==> src/rtl/sw_debouncer_pkg.sv <==
// Shared defaults for the switch conditioning path: 10 ms debounce at 100 MHz
// and the synchroniser depth used by every channel.
package sw_debouncer_pkg;

    localparam int DEFAULT_NB_SW          = 4;
    localparam int DEFAULT_NB_DEBOUNCE    = 20;
    localparam int DEFAULT_DEBOUNCE_TICKS = 1_000_000;
    localparam int SYNC_DEPTH             = 2;

endpackage : sw_debouncer_pkg

==> src/rtl/sw_debouncer_if.sv <==
// Pin-side and event-side signals of the switch debouncer.
// The debouncer takes the master view; the consuming control logic takes the slave view.
interface sw_debouncer_if #(
    parameter int NB_SW = 4
);

    logic [NB_SW-1:0] i_sw;
    logic [NB_SW-1:0] o_sw;
    logic [NB_SW-1:0] o_rise;
    logic [NB_SW-1:0] o_fall;
    logic             o_valid;

    modport master (input i_sw, output o_sw, o_rise, o_fall, o_valid);
    modport slave  (output i_sw, input o_sw, o_rise, o_fall, o_valid);

endinterface : sw_debouncer_if

==> src/rtl/sw_debouncer_debounce_bit.sv <==
// One switch channel: synchroniser, stability counter, accepted level and
// registered one-cycle rise/fall pulses.
module debounce_bit
    import sw_debouncer_pkg::*;
#(
    parameter int NB_DEBOUNCE    = DEFAULT_NB_DEBOUNCE,
    parameter int DEBOUNCE_TICKS = DEFAULT_DEBOUNCE_TICKS
) (
    input  logic clock,
    input  logic i_reset,
    input  logic i_sw,
    output logic o_sw,
    output logic o_rise,
    output logic o_fall
);

    localparam logic [NB_DEBOUNCE-1:0] LAST_TICK = NB_DEBOUNCE'(DEBOUNCE_TICKS - 1);

    logic [SYNC_DEPTH-1:0]  sync;
    logic                   sync_out;
    logic [NB_DEBOUNCE-1:0] cnt;

    assign sync_out = sync[SYNC_DEPTH-1];

    // NOTE: state updates use non-blocking assignments so every register in this
    // block samples the pre-edge values; reset is synchronous, so it lives in the same block.
    always_ff @(posedge clock) begin
        if (!i_reset) begin
            sync   <= '0;
            cnt    <= '0;
            o_sw   <= 1'b0;
            o_rise <= 1'b0;
            o_fall <= 1'b0;
        end else begin
            sync   <= {sync[SYNC_DEPTH-2:0], i_sw};
            o_rise <= 1'b0;
            o_fall <= 1'b0;
            if (sync_out == o_sw) begin
                cnt <= '0;
            end else if (cnt == LAST_TICK) begin
                // New level persisted long enough: accept it and flag the edge together.
                o_sw   <= sync_out;
                cnt    <= '0;
                o_rise <= sync_out;
                o_fall <= ~sync_out;
            end else begin
                cnt <= cnt + 1'b1;
            end
        end
    end

endmodule : debounce_bit

==> src/rtl/sw_debouncer.sv <==
// Conditions the raw board switches: one independent debounce channel per bit,
// plus a single event strobe whenever any channel changes level.
module sw_debouncer
    import sw_debouncer_pkg::*;
#(
    parameter int NB_SW          = DEFAULT_NB_SW,
    parameter int NB_DEBOUNCE    = DEFAULT_NB_DEBOUNCE,
    parameter int DEBOUNCE_TICKS = DEFAULT_DEBOUNCE_TICKS
) (
    input  logic           clock,
    input  logic           i_reset,
    sw_debouncer_if.master bus
);

    logic [NB_SW-1:0] sw_level;
    logic [NB_SW-1:0] sw_rise;
    logic [NB_SW-1:0] sw_fall;

    for (genvar k = 0; k < NB_SW; k++) begin : g_bit
        debounce_bit #(
            .NB_DEBOUNCE   (NB_DEBOUNCE),
            .DEBOUNCE_TICKS(DEBOUNCE_TICKS)
        ) u_bit (
            .clock (clock),
            .i_reset(i_reset),
            .i_sw  (bus.i_sw[k]),
            .o_sw  (sw_level[k]),
            .o_rise(sw_rise[k]),
            .o_fall(sw_fall[k])
        );
    end

    assign bus.o_sw    = sw_level;
    assign bus.o_rise  = sw_rise;
    assign bus.o_fall  = sw_fall;
    // Pulses are already registered, so the strobe stays a clean one-cycle pulse.
    assign bus.o_valid = |(sw_rise | sw_fall);

endmodule : sw_debouncer
==> src/flat_wrapper.sv <==
// flat-port wrapper written by rule: the top's interface ports become plain ports
module sw_debouncer_flat import sw_debouncer_pkg::*;
#(
    parameter int NB_SW          = DEFAULT_NB_SW,
    parameter int NB_DEBOUNCE    = DEFAULT_NB_DEBOUNCE,
    parameter int DEBOUNCE_TICKS = DEFAULT_DEBOUNCE_TICKS
)
  (clock, i_reset, bus_i_sw, bus_o_sw, bus_o_rise, bus_o_fall, bus_o_valid);
  sw_debouncer_if #(.NB_SW(NB_SW)) bus_i ();
  input  logic clock;
  input  logic i_reset;
  input wire logic [$bits(bus_i.i_sw)-1:0] bus_i_sw;
  output wire logic [$bits(bus_i.o_sw)-1:0] bus_o_sw;
  output wire logic [$bits(bus_i.o_rise)-1:0] bus_o_rise;
  output wire logic [$bits(bus_i.o_fall)-1:0] bus_o_fall;
  output wire logic [$bits(bus_i.o_valid)-1:0] bus_o_valid;
  assign bus_i.i_sw = bus_i_sw;
  assign bus_o_sw = bus_i.o_sw;
  assign bus_o_rise = bus_i.o_rise;
  assign bus_o_fall = bus_i.o_fall;
  assign bus_o_valid = bus_i.o_valid;
  sw_debouncer #(.NB_SW(NB_SW), .NB_DEBOUNCE(NB_DEBOUNCE), .DEBOUNCE_TICKS(DEBOUNCE_TICKS)) u_core (.clock(clock), .i_reset(i_reset), .bus(bus_i));
endmodule
==> config.mk <==
export PLATFORM = ihp-sg13g2
export DESIGN_NAME = sw_debouncer_flat
export DESIGN_NICKNAME = d
export VERILOG_FILES = /design/src/rtl/sw_debouncer_pkg.sv /design/src/rtl/sw_debouncer_if.sv /design/src/rtl/sw_debouncer_debounce_bit.sv /design/src/rtl/sw_debouncer.sv /design/src/flat_wrapper.sv
export SDC_FILE = /design/constraint.sdc
export NUM_CORES = 1
export LEC_CHECK = 0
export BUFFER_PORTS_ARGS = -buffer_cell sg13g2_buf_1
export CAP_MARGIN = 20
export CORE_MARGIN = 20
export CORE_UTILIZATION = 35
export DETAILED_ROUTE_END_ITERATION = 10
export GPL_TIMING_DRIVEN = 0
export PLACE_DENSITY = 0.58
export SETUP_SLACK_MARGIN = 0.4
export SLEW_MARGIN = 20
export SYNTH_ARGS = -nofsm -noshare
export SYNTH_HDL_FRONTEND = slang
export SYNTH_SLANG_ARGS = --single-unit
==> constraint.sdc <==
create_clock -name clock -period 1.45 [get_ports clock]
set_input_delay 0.0725 -clock clock [delete_from_list [all_inputs] [get_ports clock]]
set_output_delay 0.0725 -clock clock [all_outputs]
set_load 0.02 [all_outputs]
==> results.sh, run 1 <==
export IMPL_status="finished with violations"
export IMPL_violations="fanout limit"
export IMPL_grt_pass1_vias=3723
export IMPL_clock_path_buffers=2
export IMPL_fillers=1325
export IMPL_synthTopCellsByArea="dfrbpq_1 (56%), xor2_1 (7.4%), nor2_1 (6.1%)"
export IMPL_hold_ws_ns=0.119
export IMPL_ant_nets=0
export IMPL_synth_common_cells="dfrbpq_1 (100), nor2_1 (74), xor2_1 (45)"
export IMPL_hold_viol_final=0
export IMPL_grt_max_degree=17
export IMPL_n_antenna_cell=0
export IMPL_io_pins=19
export IMPL_dieWidth_um=198
export IMPL_layout_cells_non_filler=718
export IMPL_initial_core_util_pct=35.8
export IMPL_setup_tns_final_ns=0
export IMPL_cap_viol_max_count=0
export IMPL_wl_metal3_um=5630
export IMPL_root_buffer="buf_8"
export IMPL_cpMostUsedCell="buf_16"
export IMPL_grt_pass1_wl_um=22000
export IMPL_hold_path_class="in2reg"
export IMPL_wirelength_um=13500
export IMPL_setup_violations=0
export IMPL_area_delta_synth_final_pct=42.6
export IMPL_yosysTopAreaCell="dfrbpq_1"
export IMPL_arrival_ns=1.43
export IMPL_routed_via_density=4.90
export IMPL_postSynthCellCount=468
export IMPL_path_max_fanout=8
export IMPL_synth_cell_types=30
export IMPL_layout_drive_gt1_share_pct=27.4
export IMPL_cp_required_ns=1.64
export IMPL_dieArea_um2=39300
export IMPL_nWellTaps=0
export IMPL_cts_made_buffers=17
export IMPL_metal4WireLength_um=35
export IMPL_ir_worst_vdd_mv=11.5
export IMPL_crit_path_end_kind="register"
export IMPL_yosysWarnings=1
export IMPL_drt_iter0_markers=152
export IMPL_rsz0062_at_grt="true"
export IMPL_wl_metal2_um=7860
export IMPL_avgSynthCellArea_um2=18.7
export IMPL_place_inst=596
export IMPL_max_freq_mhz=808
export IMPL_post_route_util_pct=51.1
export IMPL_drc=0
export IMPL_clkLatencyLatePin_ns=0.30
export IMPL_path_cells="and4_1 -> buf_8 -> nand4_1 -> nor4_2 -> or2_1 -> buf_8 -> buf_16 -> buf_16 -> buf_16 -> nor2_2"
export IMPL_ys_flop_type="dfrbpq_1"
export IMPL_die_h_um=198
export IMPL_syn_cell_area_um2=8770
export IMPL_synth_seq_cells=100
export IMPL_fin_ws_ns=0.213
export IMPL_grt_ovfl_total=0
export IMPL_core_region_area_um2=24500
export IMPL_startpoint_type="register"
export IMPL_vias=3517
export IMPL_finClkSkew_ns=0.0136
export IMPL_drv_fanout=1
export IMPL_yosysSeqAreaShare_pct=55.9
export IMPL_path_clk_slew_ns=0.03
export IMPL_grtUsageTotal_pct=4.84
export IMPL_std_cell_rows=41
export IMPL_tightestPinTransition_ns=0.229
export IMPL_critPathKind="reg2reg"
export IMPL_synth_top_area_share_pct=55.9
export IMPL_leakage_nw=839
export IMPL_period_needed_ns=1.24
export IMPL_dr_pass1_iters=4
export IMPL_layout_nets=711
export IMPL_cts_tree="built"
export IMPL_htreeDepth=4
export IMPL_p_per_area_nw_per_um2=516
export IMPL_wl_per_cell_um=18.8
export IMPL_drv_slew=0
export IMPL_synth_most_common_cell="dfrbpq_1"
export IMPL_cts_sinks=100
export IMPL_pre_cts_slack_ns=-0.339
export IMPL_slowest_delay_ns=0.18
export IMPL_slew_limit_headroom_pct=90.9
export IMPL_gp_congestion=0.481
export IMPL_dpl_hpwl_um=8720
export IMPL_antenna_found_initial=0
export IMPL_finalCritPeriodShare_pct=85.3
export IMPL_port_buffers=17
export IMPL_critPathSlowestCell="dfrbpq_1"
## power breakdown
group	switching (W)	internal (W)
Combinational	0.0000703	0.0000789
Clock	0.000852	0.00170
Sequential	0.00000477	0.00375
Total	0.000927	0.00553
## logic make-up after synthesis
logic type | share of synthesized area [%]
flops | 55.9
compound gates | 0.103
xor+xnor | 13.2
buf+inv | 6.12
other cells | 0.0827
simple gates | 24.0
mux | 0.641
## cells in the final DEF, fill, tap and decap left out, drive strengths merged, types with 17 or more instances in the layout
master,count
buf,167
tiehi,100
dfrbpq,100
nor2,91
xor2,45
xnor2,35
nand2,32
inv,30
nand3,27
nand4,21
and2,17
## flip-flops by register name, summed over array words and instances, names as in the netlist
register / cells
u_core.g_bit.u_bit.o_sw: 4
u_core.g_bit.u_bit.o_fall: 4
u_core.g_bit.u_bit.cnt: 80
u_core.g_bit.u_bit.sync: 8
u_core.g_bit.u_bit.o_rise: 4
## per-layer routing
layer / GRT usage (%) / share of wire, % / up-vias
Metal4: 0 / 0.26 / 0
Metal3: 7.43 / 42 / 14
Metal2: 12.5 / 58 / 1520
Metal1: - / - / 1983
Metal5: 0 / 0 / -
## stage by stage
step                      total power (W)  area, um2
final                             0.00646      12500
after detailed placement          0.00387       9890
after global placement            0.00387       9810
after global routing              0.00665      12500
after CTS                         0.00650      12100
after floorplan                   0.00385       9680
## timing repair
| action | CTS | global route |
|---|---|---|
| gates resized for setup | 107 | 29 |
| pin swaps | 59 | 27 |
| setup buffers | 62 | 23 |
| endpoints found under the hold margin | 4 | 0 |
| hold buffers | 5 | 0 |
| endpoints found under the setup margin | 87 | 88 |
## final timing paths
kind | slack (ns) | startpoint | endpoint | cells past startpoint
max | 0.21 | u_core.g_bit[0].u_bit.cnt[3] | u_core.g_bit[0].u_bit.cnt[17] | 10
min | 0.12 | i_reset | u_core.g_bit[0].u_bit.o_fall | 4
min reg2reg | 0.26 | u_core.g_bit[2].u_bit.sync[0] | u_core.g_bit[2].u_bit.sync[1] | 1
max reg2reg | 0.21 | u_core.g_bit[0].u_bit.cnt[3] | u_core.g_bit[0].u_bit.cnt[17] | 10
## cell type report
type | instances | area [um2] | area share [%]
clock buffer | 20 | 771 | 6.17
sequential | 100 | 4940 | 39.5
buffer | 33 | 532 | 4.25
inverter | 18 | 98.0 | 0.784
multi-input combinational | 316 | 3680 | 29.4
timing repair buffer | 119 | 1690 | 13.5
tie | 100 | 726 | 5.80
clock inverter | 12 | 65.3 | 0.522
## critical path: cells and delay by family (launching register included)
| family | cells | cell delay [ns] |
|---|---|---|
| flops | 1 | 0.18 |
| simple gates | 5 | 0.59 |
| buf+inv | 5 | 0.36 |
No activity file was read; power rests on OpenSTA's default activity.
==> run 2, diff against run 1 <==
--- a/config.mk
+++ b/config.mk
@@ -5,13 +5,16 @@
 export SDC_FILE = /design/constraint.sdc
 export NUM_CORES = 1
 export LEC_CHECK = 0
-export BUFFER_PORTS_ARGS = -buffer_cell sg13g2_buf_1
+export ABC_AREA = 1
 export CAP_MARGIN = 20
+export CELL_PAD_IN_SITES_DETAIL_PLACEMENT = 2
+export CELL_PAD_IN_SITES_GLOBAL_PLACEMENT = 2
 export CORE_MARGIN = 20
 export CORE_UTILIZATION = 35
 export DETAILED_ROUTE_END_ITERATION = 10
+export DONT_BUFFER_PORTS = 1
 export GPL_TIMING_DRIVEN = 0
-export PLACE_DENSITY = 0.58
+export PLACE_DENSITY = 0.77
 export SETUP_SLACK_MARGIN = 0.4
 export SLEW_MARGIN = 20
 export SYNTH_ARGS = -nofsm -noshare
==> run 2 against run 1 <==
The flow now stops in global routing. Synthesized area down 6.1%. Synthesized cell count is 8.3% higher.
==> results.sh, run 2 <==
export IMPL_status="stopped before the end"
export IMPL_stop_stage="global routing"
export IMPL_error="[ERROR DPL-0033] detailed placement checks failed during check placement."
export IMPL_dpl_hpwl_um=10200
export IMPL_die_h_um=193
export IMPL_synth_most_common_cell="nor2_1"
export IMPL_synth_top_area_share_pct=59.5
export IMPL_root_buffer="buf_8"
export IMPL_initial_core_util_pct=36.5
export IMPL_synthTopCellsByArea="dfrbpq_1 (59%), nor2_1 (9.4%), nor3_1 (7.9%)"
export IMPL_cts_made_buffers=17
export IMPL_synth_cell_types=28
export IMPL_place_inst=613
export IMPL_std_cell_rows=39
export IMPL_port_buffers=0
export IMPL_grt_max_degree=17
export IMPL_yosysTopAreaCell="dfrbpq_1"
export IMPL_cts_sinks=100
export IMPL_gp_congestion=0.471
export IMPL_postSynthCellCount=507
export IMPL_crit_endpoint="u_core.g_bit[3].u_bit.cnt[4]$_SDFF_PP0_/D"
export IMPL_ys_flop_type="dfrbpq_1"
export IMPL_synth_seq_cells=100
export IMPL_yosysSeqAreaShare_pct=59.5
export IMPL_dpl_cell_area_um2=9270
export IMPL_htreeDepth=4
export IMPL_dieWidth_um=193
export IMPL_avgSynthCellArea_um2=16.2
export IMPL_syn_cell_area_um2=8230
export IMPL_clock_path_buffers=2
export IMPL_synth_common_cells="nor2_1 (107), dfrbpq_1 (100), inv_1 (79)"
export IMPL_yosysWarnings=1
export IMPL_endpoint_type="register input"
export IMPL_antenna_found_initial=0
export IMPL_io_pins=19
-- run 2: changes by cell type after synthesis, sizes merged, moves of 18 or more --
| cell | previous run | this run |
|---|---|---|
| nand3 | 27 | 9 |
| inv | 18 | 80 |
| nand2 | 32 | 50 |
| xor2 | 45 | 1 |
| xnor2 | 35 | 5 |
| nor3 | 11 | 82 |
-- run 2: kinds of logic after synthesis --
| logic type | Yosys count | share of synthesized area (%) |
|---|---|---|
| AO/OA/AOI/OAI | 10 | 1.17 |
| XOR/XNOR | 6 | 1.06 |
| buffers and inverters | 98 | 6.90 |
| flip-flops | 100 | 59.5 |
| other | 1 | 0.0881 |
| AND/OR/NAND/NOR | 292 | 31.3 |
-- run 2: what timing repair did --
action,4_1_cts
setup endpoints to repair,88
hold endpoints to repair,8
pin swaps,60
resized for setup,128
hold buffers,5
setup buffers,223
-- run 2: per-stage QoR --
stage	setup WS [ns]	setup TNS [ns]
CTS	-0.331	-8.23
detailed placement	-0.561	-12.09
global placement	-0.401	-5.17
floorplan	-0.114	-1.03
==> run 3, diff against run 2 <==
--- a/config.mk
+++ b/config.mk
@@ -7,15 +7,12 @@
 export LEC_CHECK = 0
 export ABC_AREA = 1
 export CAP_MARGIN = 20
-export CELL_PAD_IN_SITES_DETAIL_PLACEMENT = 2
-export CELL_PAD_IN_SITES_GLOBAL_PLACEMENT = 2
 export CORE_MARGIN = 20
-export CORE_UTILIZATION = 35
+export CORE_UTILIZATION = 20
 export DETAILED_ROUTE_END_ITERATION = 10
 export DONT_BUFFER_PORTS = 1
 export GPL_TIMING_DRIVEN = 0
-export PLACE_DENSITY = 0.77
-export SETUP_SLACK_MARGIN = 0.4
+export PLACE_DENSITY_LB_ADDON = 0.15
 export SLEW_MARGIN = 20
 export SYNTH_ARGS = -nofsm -noshare
 export SYNTH_HDL_FRONTEND = slang
==> run 3 against run 2 <==
The flow now finishes, with violations (fanout limit, setup timing). Synthesized cell count is the same. Synthesized area is the same.
==> results.sh, run 3 <==
export IMPL_status="finished with violations"
export IMPL_violations="fanout limit, setup timing"
export IMPL_area_delta_synth_final_pct=43.6
export IMPL_ys_flop_type="dfrbpq_1"
export IMPL_post_route_util_pct=29.7
export IMPL_root_buffer="buf_8"
export IMPL_wl_metal3_um=5640
export IMPL_hold_path_class="in2reg"
export IMPL_synth_simple_area_share_pct=31.3
export IMPL_path_clk_slew_ns=0.03
export IMPL_fillers=2749
export IMPL_postSynthCellCount=507
export IMPL_cts_tree="built"
export IMPL_period_needed_ns=1.64
export IMPL_drv_fanout=1
export IMPL_critPathSlowestCell="dfrbpq_2"
export IMPL_cts_made_buffers=17
export IMPL_fin_area_um2=11800
export IMPL_synth_most_common_cell="nor2_1"
export IMPL_startpoint_type="register"
export IMPL_dpl_cell_area_um2=9070
export IMPL_yosysSeqAreaShare_pct=59.5
export IMPL_dieArea_um2=59000
export IMPL_critPathKind="reg2reg"
export IMPL_synth_mux_area_share_pct=0
export IMPL_finClkSkew_ns=0.00230
export IMPL_core_region_area_um2=39800
export IMPL_yosysWarnings=1
export IMPL_wl_per_cell_um=18.0
export IMPL_max_freq_mhz=609
export IMPL_grt_max_degree=17
export IMPL_leakage_nw=1790
export IMPL_dr_pass1_iters=4
export IMPL_drt_iter0_markers=71
export IMPL_largest_register_ffs=80
export IMPL_tightestPinTransition_ns=0.267
export IMPL_htreeDepth=4
export IMPL_synth_compound_area_share_pct=1.17
export IMPL_cp_required_ns=1.63
export IMPL_clock_path_buffers=2
export IMPL_final_common_cell="buf_1"
export IMPL_grt_pass1_wl_um=23900
export IMPL_hold_viol_final=0
export IMPL_synth_common_cells="nor2_1 (107), dfrbpq_1 (100), inv_1 (79)"
export IMPL_cap_viol_max_count=0
export IMPL_routed_via_density=4.62
export IMPL_synth_top_area_share_pct=59.5
export IMPL_grtUsageTotal_pct=3.51
export IMPL_setup_violations=20
export IMPL_io_pins=19
export IMPL_holdPathStages=3
export IMPL_vias=3704
export IMPL_layout_drive_gt1_share_pct=21.3
export IMPL_nWellTaps=0
export IMPL_grt_pass1_vias=4054
export IMPL_port_buffers=0
export IMPL_wl_metal2_um=8720
export IMPL_avgSynthCellArea_um2=16.2
export IMPL_n_antenna_cell=0
export IMPL_crit_path_end_kind="register"
export IMPL_r2r_start="u_core.g_bit[1].u_bit.cnt[1]"
export IMPL_yosysTopAreaCell="dfrbpq_1"
export IMPL_drc=0
export IMPL_seq_area_um2=4920
export IMPL_path_cells="nand2_2 -> nor3_2 -> nand4_1 -> buf_2 -> nor3_2 -> nand4_1 -> buf_2 -> nor3_2 -> nand3_1 -> nor3_2 -> nand2_2 -> nand2b_2 -> nor2b_2"
export IMPL_metal4WireLength_um=36
export IMPL_synth_seq_cells=100
export IMPL_synth_xor_area_share_pct=1.06
export IMPL_antenna_found_initial=0
export IMPL_ir_worst_vdd_mv=20.4
export IMPL_clkLatencyLatePin_ns=0.30
export IMPL_path_max_fanout=4
export IMPL_std_cell_rows=52
export IMPL_final_cell_mix="buf_1 (148), tiehi (100), dfrbpq_1 (90)"
export IMPL_slowest_delay_ns=0.19
export IMPL_arrival_ns=1.82
export IMPL_p_per_area_nw_per_um2=539
export IMPL_synthTopCellsByArea="dfrbpq_1 (59%), nor2_1 (9.4%), nor3_1 (7.9%)"
export IMPL_cts_sinks=100
export IMPL_r2r_cells=13
export IMPL_grt_ovfl_total=0
export IMPL_dieWidth_um=243
export IMPL_hold_start="i_reset"
export IMPL_cpMostUsedCell="nor3_2"
export IMPL_synth_cell_types=28
export IMPL_syn_cell_area_um2=8230
export IMPL_die_h_um=243
export IMPL_finalCritPeriodShare_pct=113
export IMPL_layout_nets=798
export IMPL_rsz0062_at_grt="true"
export IMPL_cp_startpoint="u_core.g_bit[1].u_bit.cnt[1]"
export IMPL_fin_ws_ns=-0.191
export IMPL_synth_comb_area_leader="simple AND/OR/NAND/NOR gates"
export IMPL_slew_limit_headroom_pct=89.4
export IMPL_reg_top3="u_core.g_bit.u_bit.cnt x80, u_core.g_bit.u_bit.sync x8"
export IMPL_gp_congestion=0.461
export IMPL_initial_core_util_pct=20.7
export IMPL_dpl_hpwl_um=9010
export IMPL_wirelength_um=14400
export IMPL_ant_nets=0
export IMPL_top_register="u_core.g_bit.u_bit.cnt"
export IMPL_multi_input_area_um2=3090
export IMPL_drv_slew=0
run 3: power breakdown:
group	internal, W	switching [W]	total, W
sequential	0.00375	0.00000356	0.00375
clock	0.00168	0.000846	0.00252
combinational	0.0000365	0.0000610	0.0000975
total	0.00546	0.000910	0.00637
run 3: stage by stage:
stage	TNS (ns)	total power [W]	hold slack (ns)	cells	worst slack, ns
detailed placement	-12.09	0.00384	0.159	613	-0.412
global placement	-8.42	0.00384	0.164	606	-0.387
global route	-5.37	0.00658	0.0806	802	-0.327
CTS	-4.58	0.00646	0.0562	833	-0.265
floorplan	-0.586	0.00383	0.156	606	-0.114
finish	-1.87	0.00637	0.0606	802	-0.191
run 3: layout make-up:
cell class / count / share of cell area [%]
clock buffer: 17 / 6.34
sequential: 100 / 41.6
clock inverter: 12 / 0.553
buffer: 17 / 1.64
multi-input combinational: 308 / 26.1
tie: 100 / 6.14
inverter: 80 / 4.04
timing repair buffer: 168 / 13.6
run 3: cell families (layout without fill, tap and decap cells):
group           Yosys count  after routing
simple gates            292            292
flops                   100            100
buf+inv                  98            294
compound gates           10             10
xor+xnor                  6              6
other cells               1            100
run 3: worst paths after layout:
check / end / slack [ns]
max reg2reg: u_core.g_bit[1].u_bit.cnt[19] / -0.19
min reg2reg: u_core.g_bit[1].u_bit.sync[1] / 0.25
min: u_core.g_bit[3].u_bit.o_fall / 0.06
max: u_core.g_bit[1].u_bit.cnt[19] / -0.19
run 3: worst max-delay path, delay by kind of cell, from the launching register on:
family,cells,cell delay [ns]
AND/OR/NAND/NOR,11,1.11
buffers and inverters,2,0.23
flip-flops,1,0.19
run 3: what timing repair did:
item	CTS	global route
setup buffers	244	63
endpoints found under the setup margin	63	81
hold buffers	6	0
pin swaps	42	48
resized for setup	82	50
hold endpoints to repair	7	0
run 3: layer usage:
layer	global-route usage, %	vias to the layer above	part of all wire (%)
Metal3	5.39	8	39
Metal4	0	0	0.25
Metal2	9.05	1527	61
Metal1	-	2169	-
Metal5	0	-	0
==> run 4, diff against run 3 <==
--- a/config.mk
+++ b/config.mk
@@ -12,7 +12,7 @@
 export DETAILED_ROUTE_END_ITERATION = 10
 export DONT_BUFFER_PORTS = 1
 export GPL_TIMING_DRIVEN = 0
-export PLACE_DENSITY_LB_ADDON = 0.15
+export PLACE_DENSITY = 0.4
 export SLEW_MARGIN = 20
 export SYNTH_ARGS = -nofsm -noshare
 export SYNTH_HDL_FRONTEND = slang
==> run 4 against run 3 <==
The flow still finishes with violations (fanout limit, setup timing). Sequential power is essentially flat. Setup slack gained 0.014 ns. Hold slack lost 0.012 ns. Die area stayed put. Cell area decreased by 1.9%. First-iteration DRC count is 82% higher. Sequential share of layout area increased by 0.81 points. Flip-flop and latch count unchanged. Critical path type unchanged. Highest routed layer unchanged.
==> results.sh, run 4 (synthesis gave the netlist of run 3 again) <==
export IMPL_grt_max_degree=17
export IMPL_ir_worst_vdd_mv=7.76
export IMPL_dieArea_um2=59000
export IMPL_holdPathStages=3
export IMPL_path_max_fanout=3
export IMPL_reg_top3="u_core.g_bit.u_bit.cnt x80, u_core.g_bit.u_bit.sync x8"
export IMPL_port_buffers=0
export IMPL_leakage_nw=1810
export IMPL_slowest_delay_ns=0.19
export IMPL_period_needed_ns=1.63
export IMPL_cts_made_buffers=17
export IMPL_critPathKind="reg2reg"
export IMPL_tightestPinTransition_ns=0.240
export IMPL_drt_iter0_markers=129
export IMPL_cp_required_ns=1.64
export IMPL_rsz0062_at_grt="true"
export IMPL_std_cell_rows=52
export IMPL_dieWidth_um=243
export IMPL_hold_ws_ns=0.0491
export IMPL_layout_nets=789
export IMPL_area_delta_synth_final_pct=40.8
export IMPL_cap_viol_max_count=0
export IMPL_path_cells="nand2_2 -> nor2b_2 -> nand2_2 -> nor2b_2 -> buf_2 -> nand2_2 -> nor3_2 -> nand2_2 -> nor3_2 -> nand2_2 -> nor4_2 -> nand2_2 -> nor3_2 -> buf_1 -> nor3_2"
export IMPL_top_register="u_core.g_bit.u_bit.cnt"
export IMPL_clkLatencyLatePin_ns=0.30
export IMPL_dr_pass1_iters=4
export IMPL_grt_ovfl_total=0
export IMPL_p_per_area_nw_per_um2=549
export IMPL_finClkSkew_ns=0.00267
export IMPL_root_buffer="buf_8"
export IMPL_clock_path_buffers=2
export IMPL_r2r_end="u_core.g_bit[2].u_bit.cnt[17]"
export IMPL_dpl_hpwl_um=9100
export IMPL_startpoint_type="register"
export IMPL_r2r_start="u_core.g_bit[2].u_bit.cnt[1]"
export IMPL_final_cell_mix="buf_1 (138), tiehi (100), dfrbpq_1 (91)"
export IMPL_fin_ws_ns=-0.176
export IMPL_drv_slew=0
export IMPL_gp_congestion=0.461
export IMPL_p_total_w=0.00637
export IMPL_wl_per_cell_um=18.5
export IMPL_cts_sinks=100
export IMPL_status="finished with violations"
export IMPL_grt_pass1_vias=4161
export IMPL_drv_fanout=1
export IMPL_ant_nets=0
export IMPL_grtUsageTotal_pct=3.62
export IMPL_cp_num_buf_inv=2
export IMPL_cts_tree="built"
export IMPL_drc=0
export IMPL_seq_area_um2=4920
export IMPL_layout_drive_gt1_share_pct=21.2
export IMPL_setup_violations=22
export IMPL_io_pins=19
export IMPL_crit_path_end_kind="register"
export IMPL_path_clk_slew_ns=0.03
export IMPL_violations="fanout limit, setup timing"
export IMPL_hold_start="i_reset"
export IMPL_final_common_cell="buf_1"
export IMPL_whs_endpoint="u_core.g_bit[3].u_bit.o_fall"
export IMPL_fillers=2716
export IMPL_routed_via_density=4.71
export IMPL_n_antenna_cell=0
export IMPL_arrival_ns=1.81
export IMPL_fin_area_um2=11600
export IMPL_critPathSlowestCell="dfrbpq_2"
export IMPL_cpLargestDelayFamily="simple AND/OR/NAND/NOR gates"
export IMPL_dpl_cell_area_um2=9070
export IMPL_largest_register_ffs=80
export IMPL_initial_core_util_pct=20.7
export IMPL_hold_viol_final=0
export IMPL_die_h_um=243
export IMPL_cpMostUsedCell="nand2_2"
export IMPL_vias=3734
export IMPL_reg2reg_slack_ns=-0.18
export IMPL_wirelength_um=14700
export IMPL_grt_pass1_wl_um=24600
export IMPL_r2r_cells=15
export IMPL_nWellTaps=0
export IMPL_core_region_area_um2=39800
export IMPL_hold_path_class="in2reg"
export IMPL_slew_limit_headroom_pct=90.4
export IMPL_htreeDepth=4
export IMPL_max_freq_mhz=615
export IMPL_multi_input_area_um2=3070
export IMPL_finalCritPeriodShare_pct=112
export IMPL_antenna_found_initial=0
## run 4: changes by cell type in the layout (fill, tap and decap cells not counted), moves of 2 or more
cell    delta
buf_1     -10
buf_16     -6
buf_8      +6
buf_2      +3
nor3_1     +3
nor3_2     -3
buf_4      -2
## run 4: worst max path at each step
stage	from	to	slack [ns]	cells past startpoint
final	u_core.g_bit[2].u_bit.cnt[1]	u_core.g_bit[2].u_bit.cnt[17]	-0.18	15
after global routing	u_core.g_bit[2].u_bit.cnt[1]	u_core.g_bit[2].u_bit.cnt[17]	-0.29	15
after CTS	u_core.g_bit[1].u_bit.cnt[1]	u_core.g_bit[1].u_bit.cnt[19]	-0.26	12
after detailed placement	u_core.g_bit[1].u_bit.cnt[0]	u_core.g_bit[1].u_bit.cnt[19]	-0.46	11
after global placement	u_core.g_bit[1].u_bit.cnt[0]	u_core.g_bit[1].u_bit.cnt[19]	-0.37	11
after floorplan	u_core.g_bit[1].u_bit.cnt[0]	u_core.g_bit[1].u_bit.cnt[19]	-0.11	11
## run 4: through the flow
stage / instances / setup TNS [ns] / util (%) / setup WS (ns)
floorplan: 606 / -0.586 / - / -0.114
CTS: 830 / -3.87 / 29.1 / -0.264
global route: 793 / -5.54 / 29.1 / -0.294
detailed placement: 613 / -12.06 / 22.8 / -0.457
finish: 793 / -1.99 / 29.1 / -0.176
global placement: 606 / -7.69 / 22.7 / -0.373
## run 4: what timing repair did
action	4_1_cts	5_1_grt
hold buffers	6	0
gates resized for setup	62	61
setup endpoints to repair	62	73
hold endpoints to repair	7	0
gates cloned	0	0
pin swaps	44	43
setup buffers	209	47
## run 4: metal layers
| layer | global-route usage (%) | vias to the layer above | routed length [um] |
|---|---|---|---|
| Metal1 | - | 2151 | - |
| Metal2 | 9.77 | 1557 | 9080 |
| Metal3 | 5.20 | 26 | 5480 |
| Metal4 | 0 | 0 | 112 |
| Metal5 | 0 | - | 0 |
## run 4: area by class of cell
type / count / area share, %
timing repair buffer: 159 / 12.3
clock buffer: 17 / 6.47
clock inverter: 12 / 0.564
inverter: 80 / 4.07
tie: 100 / 6.26
buffer: 17 / 1.49
sequential: 100 / 42.4
multi-input combinational: 308 / 26.5
## run 4: worst min-delay path, delay by kind of cell
family        cells  cell delay (ns)
simple gates      2             0.16
buf+inv           1             0.07
## run 4: where the power goes
part / switching (W) / internal (W) / total (W)
logic: 0.0000597 / 0.0000306 / 0.0000904
registers: 0.00000344 / 0.00375 / 0.00375
clock network: 0.000845 / 0.00168 / 0.00252
total: 0.000909 / 0.00546 / 0.00637
